<file path="src/rtl/store_buffer.sv">
// Store buffer between EX/MEM and a single-port data memory: queues stores in
// program order, drains them when the port is free and forwards data to loads.
module store_buffer #(
   parameter int DEPTH  = 4,
   parameter int ADDR_W = 32,
   parameter int DATA_W = 32
) (
   input  logic                      clk,
   input  logic                      rst,
   input  logic                      st_valid,
   input  logic [ADDR_W-1:0]         st_addr,
   input  logic [DATA_W-1:0]         st_data,
   input  logic                      ld_valid,
   input  logic [ADDR_W-1:0]         ld_addr,
   output logic                      ld_fwd,
   output logic [DATA_W-1:0]         ld_fwd_data,
   output logic                      stall,
   output logic [ADDR_W-1:0]         mem_addr,
   output logic [DATA_W-1:0]         mem_write_data,
   output logic                      mem_write,
   output logic                      mem_read,
   output logic [$clog2(DEPTH):0]    count,
   output logic                      empty,
   output logic                      full
);

   localparam int PTR_W = $clog2(DEPTH);
   localparam int CNT_W = PTR_W + 1;
   localparam logic [PTR_W-1:0] PTR_ONE   = PTR_W'(1);
   localparam logic [CNT_W-1:0] CNT_ONE   = CNT_W'(1);
   localparam logic [CNT_W-1:0] CNT_DEPTH = CNT_W'(DEPTH);

   logic [ADDR_W-1:0] addr_mem_r [DEPTH];
   logic [DATA_W-1:0] data_mem_r [DEPTH];
   logic [DEPTH-1:0]  valid_r;
   logic [PTR_W-1:0]  head_r;
   logic [PTR_W-1:0]  tail_r;
   logic [CNT_W-1:0]  count_r;

   logic              empty_s;
   logic              full_s;
   logic              hit_s;
   logic [DATA_W-1:0] hit_data_s;
   logic [PTR_W-1:0]  scan_idx_s;
   logic              fwd_s;
   logic              load_miss_s;
   logic              drain_s;
   logic              push_s;
   logic              serve_read_s;
   logic              stall_s;

   assign empty_s = (count_r == {CNT_W{1'b0}});
   assign full_s  = (count_r == CNT_DEPTH);

   // Youngest-match search: scan oldest to youngest so the last hit wins.
   always_comb begin
      hit_s      = 1'b0;
      hit_data_s = {DATA_W{1'b0}};
      scan_idx_s = {PTR_W{1'b0}};
      for (int k = 0; k < DEPTH; k++) begin
         scan_idx_s = head_r + PTR_W'(k);
         if (valid_r[scan_idx_s] && (addr_mem_r[scan_idx_s] == ld_addr)) begin
            hit_s      = 1'b1;
            hit_data_s = data_mem_r[scan_idx_s];
         end else begin
            hit_s      = hit_s;
            hit_data_s = hit_data_s;
         end
      end
   end

   // Port arbitration: a full buffer always drains; a colliding load is replayed.
   assign fwd_s        = ld_valid & hit_s;
   assign load_miss_s  = ld_valid & ~fwd_s;
   assign drain_s      = ~empty_s & (full_s | ~load_miss_s);
   assign push_s       = st_valid & (~full_s | drain_s);
   assign serve_read_s = load_miss_s & ~drain_s & ~st_valid;
   assign stall_s      = ld_valid & (st_valid | (load_miss_s & full_s));

   // Output drive, forced quiet while reset is held.
   always_comb begin
      ld_fwd         = 1'b0;
      ld_fwd_data    = {DATA_W{1'b0}};
      stall          = 1'b0;
      mem_addr       = {ADDR_W{1'b0}};
      mem_write_data = {DATA_W{1'b0}};
      mem_write      = 1'b0;
      mem_read       = 1'b0;
      count          = {CNT_W{1'b0}};
      empty          = 1'b1;
      full           = 1'b0;
      if (rst) begin
         empty = 1'b1;
      end else begin
         count  = count_r;
         empty  = empty_s;
         full   = full_s;
         stall  = stall_s;
         ld_fwd = fwd_s;
         if (fwd_s) begin
            ld_fwd_data = hit_data_s;
         end else begin
            ld_fwd_data = {DATA_W{1'b0}};
         end
         if (drain_s) begin
            mem_write      = 1'b1;
            mem_addr       = addr_mem_r[head_r];
            mem_write_data = data_mem_r[head_r];
         end else if (serve_read_s) begin
            mem_read = 1'b1;
            mem_addr = ld_addr;
         end else begin
            mem_write = 1'b0;
            mem_read  = 1'b0;
         end
      end
   end

   // Pointer, occupancy and valid-bit state; on a full push+pop the push
   // targets the slot being popped, so its valid set must follow the clear.
   always_ff @(posedge clk) begin
      if (rst) begin
         head_r  <= {PTR_W{1'b0}};
         tail_r  <= {PTR_W{1'b0}};
         count_r <= {CNT_W{1'b0}};
         valid_r <= {DEPTH{1'b0}};
      end else begin
         if (drain_s) begin
            valid_r[head_r] <= 1'b0;
            head_r          <= head_r + PTR_ONE;
         end
         if (push_s) begin
            valid_r[tail_r] <= 1'b1;
            tail_r          <= tail_r + PTR_ONE;
         end
         case ({push_s, drain_s})
            2'b10:   count_r <= count_r + CNT_ONE;
            2'b01:   count_r <= count_r - CNT_ONE;
            default: count_r <= count_r;
         endcase
      end
   end

   // Entry payload storage; validity is tracked separately so no reset needed.
   always_ff @(posedge clk) begin
      if (push_s && !rst) begin
         addr_mem_r[tail_r] <= st_addr;
         data_mem_r[tail_r] <= st_data;
      end
   end

endmodule

</file>
<file path="config.mk">
export PLATFORM = ihp-sg13g2
export DESIGN_NAME = store_buffer
export DESIGN_NICKNAME = d
export VERILOG_FILES = /design/src/rtl/store_buffer.sv
export SDC_FILE = /design/constraint.sdc
export NUM_CORES = 1
export LEC_CHECK = 0
export ABC_AREA = 1
export BUFFER_PORTS_ARGS = -buffer_cell sg13g2_buf_2
export CORE_AREA = 18 18 278 333
export DETAILED_ROUTE_END_ITERATION = 10
export DIE_AREA = 0 0 296 351
export MAX_ROUTING_LAYER = Metal4
export PLACE_DENSITY = 0.75
export SYNTH_ARGS = -nofsm -noshare
export SYNTH_HDL_FRONTEND = slang
export SYNTH_SLANG_ARGS = --single-unit
</file>
<file path="constraint.sdc">
create_clock -name clk -period 3.2 [get_ports clk]
set_input_delay 0.8 -clock clk [delete_from_list [all_inputs] [get_ports clk]]
set_output_delay 0.8 -clock clk [all_outputs]
set_load 0.05 [all_outputs]
</file>
==> out/summary.md, run 1 <==
In this run the worst setup path terminates at mem_addr[21]. The final estimated routing congestion in global placement is 0.915, and the clock-pin slew on the worst setup and hold paths is 0.03 ns. The min-delay analysis places its worst path in the category register to register.

The initial antenna violation count was 0. The element type at the critical path end was a primary output. The tools report the total number of tap cells as 0. TritonCTS built the clock tree. In this run the horizontal extent of the chip is 296 um. The HPWL after detailed placement is 98.2 mm. The worst register-to-register path has a depth of 22. By instance count, the cell type seen most on the critical path is sg13g2_buf_8. The via count of the first global-routing pass was 25403. Setup slack on the worst reg-to-reg path comes out at 0.72 ns. Across the VDD grid, the largest voltage drop is 10.7 mV. The tool flagged a number of max-cap violations equal to 0. The critical path goes through buf_8 > inv_8 > nand2_1 > nand2_2 > buf_8 > buf_8 > nand3b_1 > nand3_1 > nand4_1 > nor2_1 > nand2_2 > nor3_2 > nor2_2 > nand3_1 > buf_4 > nand2_2 > nand2_2 > nand2_2 > buf_8 > buf_8 > buf_8 > o21ai_1 > buf_4.

For the proportion of synthesized chip area in sequential cells, the log shows 31.0%. For this run, the detailed router's first-pass iteration total came to 5. The final critical path takes up 111% of the cycle. Including well taps, the total number of placed cells is 4501.

Clock tree synthesis found a total of 269 sinks. Summed over all layers, the global routing overflow is 0. The leakage component of the power came out at 2090 nW. In this run the critical register-to-register path is captured at count_r[2]. For the max-fanout violation count, the log shows 0. The number of hold buffers added after CTS was 0. The critical path is of the register to primary output type. For the pin with the worst max-slew slack, the measured transition is 0.423 ns.

The initialized floorplan defines 83 standard-cell rows. The run gives 0 as the max-slew violation count. Growth of design area from synthesis to finish: 24.1%. STA puts the critical path data required time at 2.40 ns. For this run, the leading register cell type out of synthesis is sg13g2_dfrbpq_1. The count of nets left with antenna violations once routing finished came out at 0.

The flow ran to the end, but the final reports show violations. The tools report the critical path launch point as head_r[1]. The synthesized area came out at 0.0425 mm^2. The vias after detailed routing was 27750; the wire length per cell was 26.3 um. At the end of the flow, the number of nets in the layout was 4684.

Entering global routing, the biggest net connects 9 pins. The root buffer cell chosen for the clock tree is sg13g2_buf_16. The tools report the number of violations reported at the end of detailed-routing iteration 0 as 2411. For the final wirelength, the log shows 121 mm. For the count of endpoints failing setup in the final report, the log shows 98.

Setup repair after global routing could not meet its margin everywhere. Of the cells placed in the final design, the portion with a size suffix greater than 1 is 14.0%. The run gives 0.28 ns as the later-pin clock latency in the skew report. The run gives 0.00765 ns as the post-route clock skew.

The remaining max-slew budget at the tightest pin was 83.1%. The critical-path maximum fanout is 8, and the die span in y is 351 um. After synthesis, the mean cell area works out to 11.6 um^2.

The logs give 43 for the TritonCTS buffer count and 3 for the number of buffers on the longest clock path. The H-tree depth was 3; the number of distinct library cells after synthesis was 38. The worst path in the final design needs a cycle of 3.55 ns, including I/O delays and setup. The setup slack of the critical path after layout came out at -0.345 ns.

In the routed layout, each cell is associated on average with a via count of 6.05. For this configuration, the core starts out at a cell density of 52.2%. The slowest stage of the critical path is the sg13g2_nand4_1 cell.

The die covers 0.104 mm^2. The fraction of post-synthesis cell area in the top cell type by area was 31.0%. Cells fill 64.8% of the core in the end. Global routing used 20.4% of the available tracks. The first-pass GRT wire length was 179 mm.

The checks that failed: negative setup slack. In this run, synthesis produced a sequential element count of 269. The count of buffers inserted at the top-level ports was 204. The logs give 0 for the total count of hold-check failures in the final report and 282 MHz for the maximum clock frequency. The synthesized design spends more area on one cell type than any other, namely sg13g2_dfrbpq_1.

The run gives 1 as the Yosys warning count. In this run the critical register-to-register path is launched from head_r[1]. The area of the placeable core is 0.0815 mm^2.

In the synthesized netlist, the number of instances is 3677. In this run the count of I/O pins placed on the die edge is 205. The logs give 0 for the number of design rule violations left after detail routing and 0 for the number of antenna diodes. Dividing total power by cell area gives a power density of 271 mW/mm^2.

In this design, the stage delay of the slowest critical-path cell is 0.21 ns. The finished layout holds 4590 standard cells, fillers aside. At the worst endpoint, the arrival time is 2.75 ns.

The tools report the startpoint type of the worst setup path as a register. In the post-synthesis netlist, the biggest area contributors are sg13g2_dfrbpq_1, sg13g2_nand2_1, sg13g2_o21ai_1, sg13g2_a21oi_1, sg13g2_nand3_1.
[layer usage]
metal   part of all wire (%)  track usage [%]  wire (um)  vias up
Metal4                    11             1.63      12900        0
Metal5                     0                -          0        -
Metal2                    48             37.5      57700    12585
Metal1                     -                -          -    13595
Metal3                    41             21.8      50000     1570
[Yosys cell counts, types with 23 or more instances]
master           number
sg13g2_buf_8         44
sg13g2_nand2_1     1338
sg13g2_nand2_2       46
sg13g2_a21o_1        35
sg13g2_inv_1        258
sg13g2_nor3_1        23
sg13g2_a221oi_1      33
sg13g2_buf_1        163
sg13g2_xnor2_1       40
sg13g2_buf_4         30
sg13g2_a22oi_1       39
sg13g2_a21oi_1      217
sg13g2_o21ai_1      458
sg13g2_nand3_1      211
sg13g2_nor2_1       246
sg13g2_dfrbpq_1     269
sg13g2_nor2b_1       61
sg13g2_buf_2         28
[flip-flops by register name, indices dropped and copies added (netlist names), named ones only]
signal      cells
addr_mem_r    128
count_r         3
data_mem_r    128
valid_r         4
head_r          2
tail_r          2
[logic make-up (layout without fill, tap and decap cells)]
logic type	after synthesis	after routing	synth area share, %
flops	269	269	31.0
buf+inv	552	1197	12.8
other cells	1	269	0.0171
simple gates	2032	2032	37.3
xor+xnor	40	40	1.37
compound gates	783	783	17.6
[worst min path at each step]
| stage | startpoint | to | slack (ns) | depth (start not counted) |
|---|---|---|---|---|
| global placement | valid_r[0] | valid_r[0] | 0.28 | 2 |
| CTS | valid_r[0] | valid_r[0] | 0.30 | 2 |
| detailed placement | valid_r[0] | valid_r[0] | 0.29 | 2 |
| finish | data_mem_r[1][27] | data_mem_r[1][27] | 0.30 | 2 |
| floorplan | valid_r[0] | valid_r[0] | 0.27 | 2 |
| global route | addr_mem_r[1][27] | addr_mem_r[1][27] | 0.31 | 2 |
[final cells by class]
cell class                 instances  area [um^2]
fill                            4550        28700
clock inverter                     2         12.7
multi-input combinational       2855        24300
tie                              269         1950
sequential                       269        13200
timing repair buffer             881         9550
clock buffer                      49         2220
inverter                         265         1530
[cell usage in the layout, fill, tap and decap left out, drive strengths merged]
cell,n
a21oi,218
xnor2,40
inv,267
nand3,211
a22oi,39
nand3b,5
nand2,1384
dfrbpq,269
a221oi,33
nor4,11
nand2b,21
and3,6
tiehi,269
nor3,24
nor2b,69
buf,930
and2,7
nor2,268
nand4,22
o21ai,458
or2,2
or4,2
a21o,35
[repair_timing]
item / 4_1_cts / 5_1_grt
setup endpoints to repair: 100 / 100
pin swaps: 32 / 31
setup buffers: 25 / 15
gates resized for setup: 185 / 105
[worst max-delay path, delay by kind of cell, from the launching register on]
family / cells / cell delay, ns
AND/OR/NAND/NOR: 13 / 1.30
flip-flops: 1 / 0.19
buffers and inverters: 9 / 0.87
AO/OA/AOI/OAI: 1 / 0.11
[power breakdown]
part           internal, mW  switching [mW]
Combinational          1.89            3.04
Sequential             5.54           0.534
Clock                  2.23            1.08
[through the flow]
stage	hold WS (ns)	area [um^2]	setup WS, ns	total power [mW]	TNS (ns)
3_3_place_gp	0.281	48400	-0.247	10.6	-14.62
5_1_grt	0.314	52800	-0.546	15.0	-46.74
3_5_place_dp	0.292	48500	-0.299	10.7	-17.14
6_report	0.305	52800	-0.345	14.3	-27.61
2_1_floorplan	0.270	44500	0.000995	9.21	0
4_1_cts	0.300	52000	-0.312	14.1	-25.08
No activity file was read; power rests on OpenSTA's default activity.
==> run 2: changes to the inputs <==
Settings changed: RECOVER_POWER set to 100.
==> out/summary.md, run 2 (same netlist as run 1, synthesis figures left out) <==
The worst hold path depth is 2 (unchanged), and the max-fanout violation count is 0 (unchanged). The final antenna-violating net count was 0 (unchanged). The share of post-route cells with drive strength above 1 came out at 13.8% (was 14.0%).

The ratio of total power to cell area is 271 mW/mm^2 (about the same). The tools report the clock root buffer master as sg13g2_buf_16 (unchanged). The worst setup slack after placement was -0.299 ns (unchanged); the wire length per cell was 26.3 um (about the same). TritonCTS built the clock tree. The most common library cell in the layout ignoring fill and taps is sg13g2_nand2_1 (unchanged). Aggregate global-route resource usage: 20.4% (unchanged). The run gives 2.74 ns (was 2.75 ns) as the arrival time of the worst setup path. Cell repeated most along the worst path: sg13g2_nand2_2 (was sg13g2_buf_8).

For the effective utilization at floorplan, the log shows 52.2% (unchanged). The number of buffers on the longest clock path was 3 (unchanged); the initial antenna violation count was 0 (unchanged). The post-route clock skew came out at 0.00845 ns (was 0.00765 ns).

Number of antenna diodes: 0 (unchanged). The die outline area was 0.104 mm^2 (unchanged); the area of the placeable core was 0.0815 mm^2 (unchanged). Origin of the worst min-delay path: data_mem_r[1][27] (unchanged). The element type at the critical path end is a primary output (unchanged). The tools report the peak supply drop as 10.7 mV (about the same). The routed via count divided by cell count works out to 6.05 (about the same). Required time at the endpoint of the critical path: 2.40 ns (about the same).

For the later-pin clock latency in the skew report, the log shows 0.28 ns (about the same). The run gives 57.5 mm (was 57.7 mm) as the length of routed wiring on Metal2. The TritonCTS buffer count came out at 43 (unchanged). The run gives 0.0132 mm^2 (unchanged) as the storage element area. The Metal3 routed wirelength is 50.0 mm (about the same).

The tools report the H-tree depth as 3 (unchanged). The growth of design area from synthesis to finish was 24.1% (about the same); the remaining max-slew budget at the tightest pin was 82.7% (was 83.1%). The count of buffers inserted at the top-level ports came out at 204 (unchanged). The number of cells in the design after placement is 4501 (unchanged), and the total area of multi-input combinational cells is 0.0243 mm^2 (unchanged). The tools report the number of optimization iterations in the first detailed-route pass as 6 (was 5). The run gives 0 (unchanged) as the total congestion overflow after global routing. The worst setup path category is register to primary output (unchanged). The total count of hold-check failures in the final report is 0 (unchanged). The logs give 0 (unchanged) for the max-slew violation count and 0 (unchanged) for the total number of tap cells. The logs give 27761 (was 27750) for the vias after detailed routing and 83 (unchanged) for the standard-cell row count. The post-layout instance count excluding filler cells was 4590 (unchanged). The logs give 0 (unchanged) for the number of max-cap violations and 282 MHz (about the same) for the maximum clock frequency. The endpoint with the worst hold slack is data_mem_r[1][27] (unchanged). The tools report the setup slack of the critical path after layout as -0.340 ns (was -0.345 ns). The startpoint of the worst-slack reg-to-reg timing path is head_r[1] (unchanged). Via count of the first global-routing pass: 25403 (unchanged). The worst min-delay path category was register to register (unchanged). The number of design rule violations left after detail routing is 0 (unchanged), and the horizontal die dimension is 296 um (unchanged). The tools report the final estimated routing congestion in global placement as 0.915 (unchanged).

The tools report the CTS sink count as 269 (unchanged). Final sum of negative setup slack: -27.73 ns (was -27.61 ns). The boundary pin count was 205 (unchanged); the critical-path maximum fanout was 8 (unchanged). Die span in y: 351 um (unchanged).

The reg-to-reg critical path endpoint is count_r[2] (unchanged). The critical-path cell with the highest stage delay is sg13g2_nand4_1 (unchanged). For the HPWL after detailed placement, the log shows 98.2 mm (unchanged). Setup repair after global routing could not meet its margin everywhere. The clock period minus final worst setup slack is 3.54 ns (was 3.55 ns).

The flow ran to the end, but the final reports show violations. The share of the clock period used by the worst path is 111% (about the same), and the leakage component of the power is 2090 nW (about the same). For the count of nets after finishing, the log shows 4684 (unchanged).

For the number of violations reported at the end of detailed-routing iteration 0, the log shows 2494 (was 2411). Commonest cells after routing, fill and taps aside: sg13g2_nand2_1, sg13g2_buf_1, sg13g2_o21ai_1 (unchanged). The total of fill cells in the finished design is 4556 (was 4550), and the path depth of the worst reg2reg path is 22 (unchanged).

Violations in the final reports: negative setup slack (unchanged). The number of buffers inserted by hold repair at cts is 0 (unchanged). The largest net degree at the start of global routing was 9 (unchanged); the count of endpoints failing setup in the final report was 98 (unchanged). The first-pass GRT wire length was 179 mm (unchanged).

The actual transition at the worst max-transition pin works out to 0.434 ns (was 0.423 ns). The logs give 0.73 ns (was 0.72 ns) for the register-to-register path setup slack and 121 mm (about the same) for the final wirelength. Critical-path cell list: buf_8 > inv_8 > nand2_1 > nand2_2 > buf_8 > buf_8 > nand3b_1 > nand3_1 > nand4_1 > nor2_1 > nand2_2 > nor3_2 > nor2_2 > nand3_1 > buf_4 > nand2_2 > nand2_2 > nand2_2 > buf_8 > buf_1 > o21ai_1 > buf_4 (was buf_8 > inv_8 > nand2_1 > nand2_2 > buf_8 > buf_8 > nand3b_1 > nand3_1 > nand4_1 > nor2_1 > nand2_2 > nor3_2 > nor2_2 > nand3_1 > buf_4 > nand2_2 > nand2_2 > nand2_2 > buf_8 > buf_8 > buf_8 > o21ai_1 > buf_4). The tools report the startpoint type of the worst setup path as a register (unchanged).

The Metal4 wire length is 13.2 mm (was 12.9 mm), and the peak per-stage delay on the critical path is 0.21 ns (about the same). Top Registers: addr_mem_r: 128 flops, data_mem_r: 128 flops, valid_r: 4 flops (unchanged). The clock-pin slew on the worst setup and hold paths was 0.03 ns (about the same).
==> run 2: changes by cell type in the layout (fill, tap and decap cells not counted) <==
cell,previous run,this run
sg13g2_buf_1,475,484
sg13g2_buf_2,191,183
sg13g2_buf_4,85,84
==> run 2: layer usage <==
layer,GRT usage [%],vias to the layer above,part of all wire [%]
Metal4,1.63,0,11
Metal3,21.8,1589,41
Metal5,-,-,0
Metal2,37.5,12581,48
Metal1,-,13591,-
==> run 2: how the worst max path moves through the flow <==
stage	end	cells past startpoint	slack, ns	start
after global routing	mem_addr[27]	21	-0.55	head_r[0]
after detailed placement	ld_fwd_data[9]	16	-0.30	ld_addr[17]
after global placement	mem_addr[27]	16	-0.25	ld_addr[12]
after floorplan	mem_addr[10]	19	0.001	ld_addr[26]
after CTS	ld_fwd_data[31]	21	-0.31	head_r[0]
final	mem_addr[30]	22	-0.34	head_r[1]
==> run 2: cell type report <==
cell class | count | share of cell area, %
tie cells | 269 | 3.70
multi-input cells | 2855 | 46.1
repair buffers | 881 | 18.1
clock buffers | 49 | 4.21
inverters | 265 | 2.90
flip-flops and latches | 269 | 25.0
clock inverters | 2 | 0.0241
==> run 2: report_power, final <==
part | internal, mW | switching [mW]
registers | 5.54 | 0.535
logic | 1.89 | 3.04
clock network | 2.23 | 1.08
total | 9.65 | 4.66
==> run 2: critical path: cells and delay by family, from the launching register on <==
| family | cells | cell delay, ns |
|---|---|---|
| AND/OR/NAND/NOR | 13 | 1.28 |
| buffers and inverters | 8 | 0.80 |
| AO/OA/AOI/OAI | 1 | 0.19 |
| flip-flops | 1 | 0.19 |
==> run 2: repair_timing <==
item | CTS | global route
resized for setup | 185 | 105
pin swaps | 32 | 31
endpoints found under the setup margin | 100 | 100
setup buffers | 25 | 15
==> run 2: per-stage QoR <==
stage	total power, mW	util, %	area [um^2]	hold WS [ns]
2_1_floorplan	9.21	-	44500	0.270
4_1_cts	14.1	63.8	52000	0.300
6_report	14.3	64.7	52700	0.305
5_1_grt	15.0	64.7	52700	0.314
3_5_place_dp	10.7	59.5	48500	0.292
3_3_place_gp	10.6	59.5	48400	0.281
==> run 3: changes to the inputs <==
Settings changed: ABC_AREA 1 to unset, CORE_AREA 18 18 278 333 to 18 18 263 315, DIE_AREA 0 0 296 351 to 0 0 281 333, PLACE_DENSITY 0.75 to 0.76.
==> out/summary.md, run 3 <==
The later-pin clock latency in the skew report was 0.27 ns (was 0.28 ns). The remaining max-slew budget at the tightest pin is 82.3% (was 82.7%). The logs give 288 MHz (was 282 MHz) for the maximum clock frequency and 34.8% (was 31.0%) for the proportion of synthesized chip area in sequential cells. Most frequent cells after synthesis: sg13g2_mux2_1, sg13g2_dfrbpq_1, sg13g2_buf_1 (was sg13g2_nand2_1, sg13g2_o21ai_1, sg13g2_dfrbpq_1).

Top Registers: addr_mem_r: 128 flops, data_mem_r: 128 flops, valid_r: 4 flops (unchanged). The area of the placeable core was 0.0720 mm^2 (was 0.0815 mm^2); the total of fill cells in the finished design was 3230 (was 4556). Final antenna-violating net count: 0 (unchanged).

The actual transition at the worst max-transition pin came out at 0.443 ns (was 0.434 ns). The number of design rule violations left after detail routing was 0 (unchanged); the routed via count divided by cell count was 6.76 (was 6.05). The TritonCTS buffer count is 43 (unchanged), and the die outline area is 0.0936 mm^2 (was 0.104 mm^2). The required time at the endpoint of the critical path is 2.40 ns (about the same), and the first-pass GRT wire length is 132 mm (was 179 mm).

The growth of design area from synthesis to finish came out at 22.8% (was 24.1%). The cell type contributing the most total cell area after synthesis is sg13g2_dfrbpq_1 (unchanged). Most common library cell in the layout ignoring fill and taps: sg13g2_mux2_1 (was sg13g2_nand2_1).

The ratio of total power to cell area works out to 343 mW/mm^2 (was 271 mW/mm^2). For the total congestion overflow after global routing, the log shows 0 (unchanged). The path depth of the worst reg2reg path is 14 (was 22). The setup slack of the critical path after layout is -0.272 ns (was -0.340 ns), and the share of post-route cells with drive strength above 1 is 16.7% (was 13.8%). The number of antenna diodes was 0 (unchanged).

The tools report the post-layout instance count excluding filler cells as 2539 (was 4590). The tools report the peak supply drop as 3.79 mV (was 10.7 mV). The placement-stage cell area came out at 0.0422 mm^2 (was 0.0485 mm^2).

The global-route layer with the greatest usage is Metal2 (unchanged). The startpoint of the worst-slack reg-to-reg timing path was head_r[0] (was head_r[1]). The die span in y was 333 um (was 351 um). The effective utilization at floorplan is 52.6% (was 52.2%).

TritonCTS built the clock tree. The run gives 16.7% (was 20.4%) as the aggregate global-route resource usage. The tools report the endpoint with the worst hold slack as data_mem_r[0][11] (was data_mem_r[1][27]).

The logs give 3 (unchanged) for the H-tree depth and 0 (unchanged) for the total count of hold-check failures in the final report. The element type at the critical path end is a primary output (unchanged). The CTS sink count came out at 269 (unchanged). Number of distinct library cells after synthesis: 37 (was 38).

Worst hold path depth: 1 (was 2). The largest net degree at the start of global routing was 9 (unchanged); the total number of tap cells was 0 (unchanged). The worst min-delay path category is register to register (unchanged).

The synthesized area came out at 0.0379 mm^2 (was 0.0425 mm^2). Reg-to-reg critical path endpoint: count_r[0] (was count_r[2]). The Metal2 track demand over resource is 30.7% (was 37.5%). The library cell with the highest instance count after synthesis was sg13g2_mux2_1 (was sg13g2_nand2_1).

Horizontal die dimension: 281 um (was 296 um). The run gives 1948 (was 3677) as the synthesized netlist cell count. The Metal3 track demand over resource in global routing is 17.7% (was 21.8%), and the max-fanout violation count is 0 (unchanged).

The leakage component of the power came out at 2010 nW (was 2090 nW). Yosys warning count: 1 (unchanged). The final wirelength is 88.3 mm (was 121 mm), and the standard-cell row count is 78 (was 83).

The number of buffers on the longest clock path is 3 (unchanged), and the register-to-register path setup slack is 0.77 ns (was 0.73 ns). Setup repair after global routing could not meet its margin everywhere. The vias after detailed routing was 17155 (was 27761); the clock-pin slew on the worst setup and hold paths was 0.02 ns (was 0.03 ns).

The count of endpoints failing setup in the final report is 100 (was 98). Flip-flop and latch count after synthesis: 269 (unchanged). Cell types with the largest area share after synthesis: sg13g2_dfrbpq_1, sg13g2_mux2_1, sg13g2_mux4_1, sg13g2_buf_1, sg13g2_xnor2_1 (was sg13g2_dfrbpq_1, sg13g2_nand2_1, sg13g2_o21ai_1, sg13g2_a21oi_1, sg13g2_nand3_1). The tools report the clock root buffer master as sg13g2_buf_16 (unchanged). The origin of the worst min-delay path was data_mem_r[0][11] (was data_mem_r[1][27]).

HPWL after detailed placement: 69.6 mm (was 98.2 mm). The logs give 0.00914 ns (was 0.00845 ns) for the post-route clock skew and 2.67 ns (was 2.74 ns) for the arrival time of the worst setup path. For the Metal4 layer usage reported by global route, the log shows 1.52% (was 1.63%). The flow ran to the end, but the final reports show violations. The number of violations reported at the end of detailed-routing iteration 0 is 1329 (was 2494). The count of nets after finishing was 2634 (was 4684); the final estimated routing congestion in global placement was 0.701 (was 0.915). The share of the clock period used by the worst path came out at 108% (was 111%). The average cell area after synthesis was 19.4 um^2 (was 11.6 um^2). Fraction of post-synthesis cell area in the top cell type by area: 34.8% (was 31.0%).

The most instantiated flip-flop cell in the synthesis netlist is sg13g2_dfrbpq_1 (unchanged). The number of buffers inserted by hold repair at cts came out at 0 (unchanged). The tools report the startpoint type of the worst setup path as an input port (was a register). Wire length per cell: 34.8 um (was 26.3 um).

Violations in the final reports: negative setup slack (unchanged). The initial antenna violation count is 0 (unchanged). The area of all placed cells without fillers came out at 0.0465 mm^2 (was 0.0527 mm^2).

Number of max-cap violations: 0 (unchanged). Worst setup path category: input port to primary output (was register to primary output). The boundary pin count was 205 (unchanged); the critical-path maximum fanout was 7 (was 8). The clock period minus final worst setup slack is 3.47 ns (was 3.54 ns). The count of buffers inserted at the top-level ports works out to 204 (unchanged).

Commonest cells after routing, fill and taps aside: sg13g2_mux2_1, sg13g2_tiehi, sg13g2_dfrbpq_1 (was sg13g2_nand2_1, sg13g2_buf_1, sg13g2_o21ai_1). The number of cells in the design after placement was 2469 (was 4501). The logs give 17268 (was 25403) for the via count of the first global-routing pass and 0 (unchanged) for the max-slew violation count. The tools report the number of optimization iterations in the first detailed-route pass as 7 (was 6).
-- run 3: changes by cell type after synthesis, moves of 34 or more --
| cell | previous run | this run |
|---|---|---|
| sg13g2_a21oi_1 | 217 | 91 |
| sg13g2_and2_1 | 7 | 41 |
| sg13g2_and4_1 | 0 | 37 |
| sg13g2_buf_1 | 163 | 214 |
| sg13g2_inv_1 | 258 | 22 |
| sg13g2_mux2_1 | 0 | 362 |
| sg13g2_mux4_1 | 0 | 154 |
| sg13g2_nand2_1 | 1338 | 86 |
| sg13g2_nand2_2 | 46 | 0 |
| sg13g2_nand3_1 | 211 | 44 |
| sg13g2_nor2_1 | 246 | 38 |
| sg13g2_o21ai_1 | 458 | 88 |
| sg13g2_xnor2_1 | 40 | 92 |
-- run 3: worst max path at each step --
stage,end,startpoint
after detailed placement,ld_fwd_data[13],ld_addr[15]
after floorplan,ld_fwd_data[0],ld_addr[0]
final,ld_fwd_data[21],ld_addr[29]
after CTS,ld_fwd_data[13],head_r[0]
after global routing,ld_fwd_data[3],head_r[0]
after global placement,ld_fwd_data[30],ld_addr[4]
-- run 3: logic make-up after synthesis --
family,after synthesis,synth area share (%)
other,1,0.0192
flip-flops,269,34.8
multiplexers,516,32.8
AO/OA/AOI/OAI,300,8.49
buffers and inverters,326,8.68
XOR/XNOR,123,4.72
AND/OR/NAND/NOR,413,10.4
-- run 3: repair_timing --
item / CTS / global route
setup buffers: 14 / 6
hold endpoints to repair: 0 / 0
pin swaps: 53 / 31
endpoints found under the setup margin: 100 / 100
gates resized for setup: 239 / 7
-- run 3: layout make-up --
class | count | area, um^2 | area share [%]
clock buffer | 50 | 2250 | 4.83
inverter | 23 | 136 | 0.293
multi-input combinational | 1352 | 21400 | 46.1
sequential | 269 | 13200 | 28.4
tie | 269 | 1950 | 4.20
timing repair buffer | 576 | 7540 | 16.2
-- run 3: power by group --
part           switching, mW  internal, mW
Combinational           2.68          3.39
Clock                   1.09          2.25
Sequential             0.738          5.81
-- run 3: critical path, cell delays in order --
cell,delay (ns)
sg13g2_buf_2,0.09
sg13g2_xnor2_1,0.19
sg13g2_nand4_1,0.20
sg13g2_nor3_2,0.12
sg13g2_nand4_1,0.17
sg13g2_nor3_2,0.21
sg13g2_buf_8,0.15
sg13g2_buf_1,0.09
sg13g2_buf_8,0.08
sg13g2_nand3_1,0.06
sg13g2_a21o_1,0.12
sg13g2_a221oi_1,0.18
sg13g2_buf_4,0.18
-- run 3: per-layer routing --
metal / wire length [um] / vias up
Metal1: - / 8369
Metal4: 5760 / 0
Metal3: 36900 / 671
Metal5: 0 / -
Metal2: 45700 / 8115
-- run 3: through the flow --
| stage | hold WS (ns) | total power [mW] | util (%) | setup TNS [ns] | setup WS, ns |
|---|---|---|---|---|---|
| 2_1_floorplan | 0.305 | 10.8 | - | -0.829 | -0.0281 |
| 3_3_place_gp | 0.328 | 11.9 | 58.6 | -29.15 | -0.341 |
| 3_5_place_dp | 0.336 | 12.1 | 58.6 | -30.59 | -0.365 |
| 4_1_cts | 0.345 | 15.9 | 64.4 | -24.16 | -0.286 |
| 5_1_grt | 0.356 | 16.5 | 64.5 | -38.20 | -0.434 |
| 6_report | 0.342 | 16.0 | 64.5 | -22.33 | -0.272 |
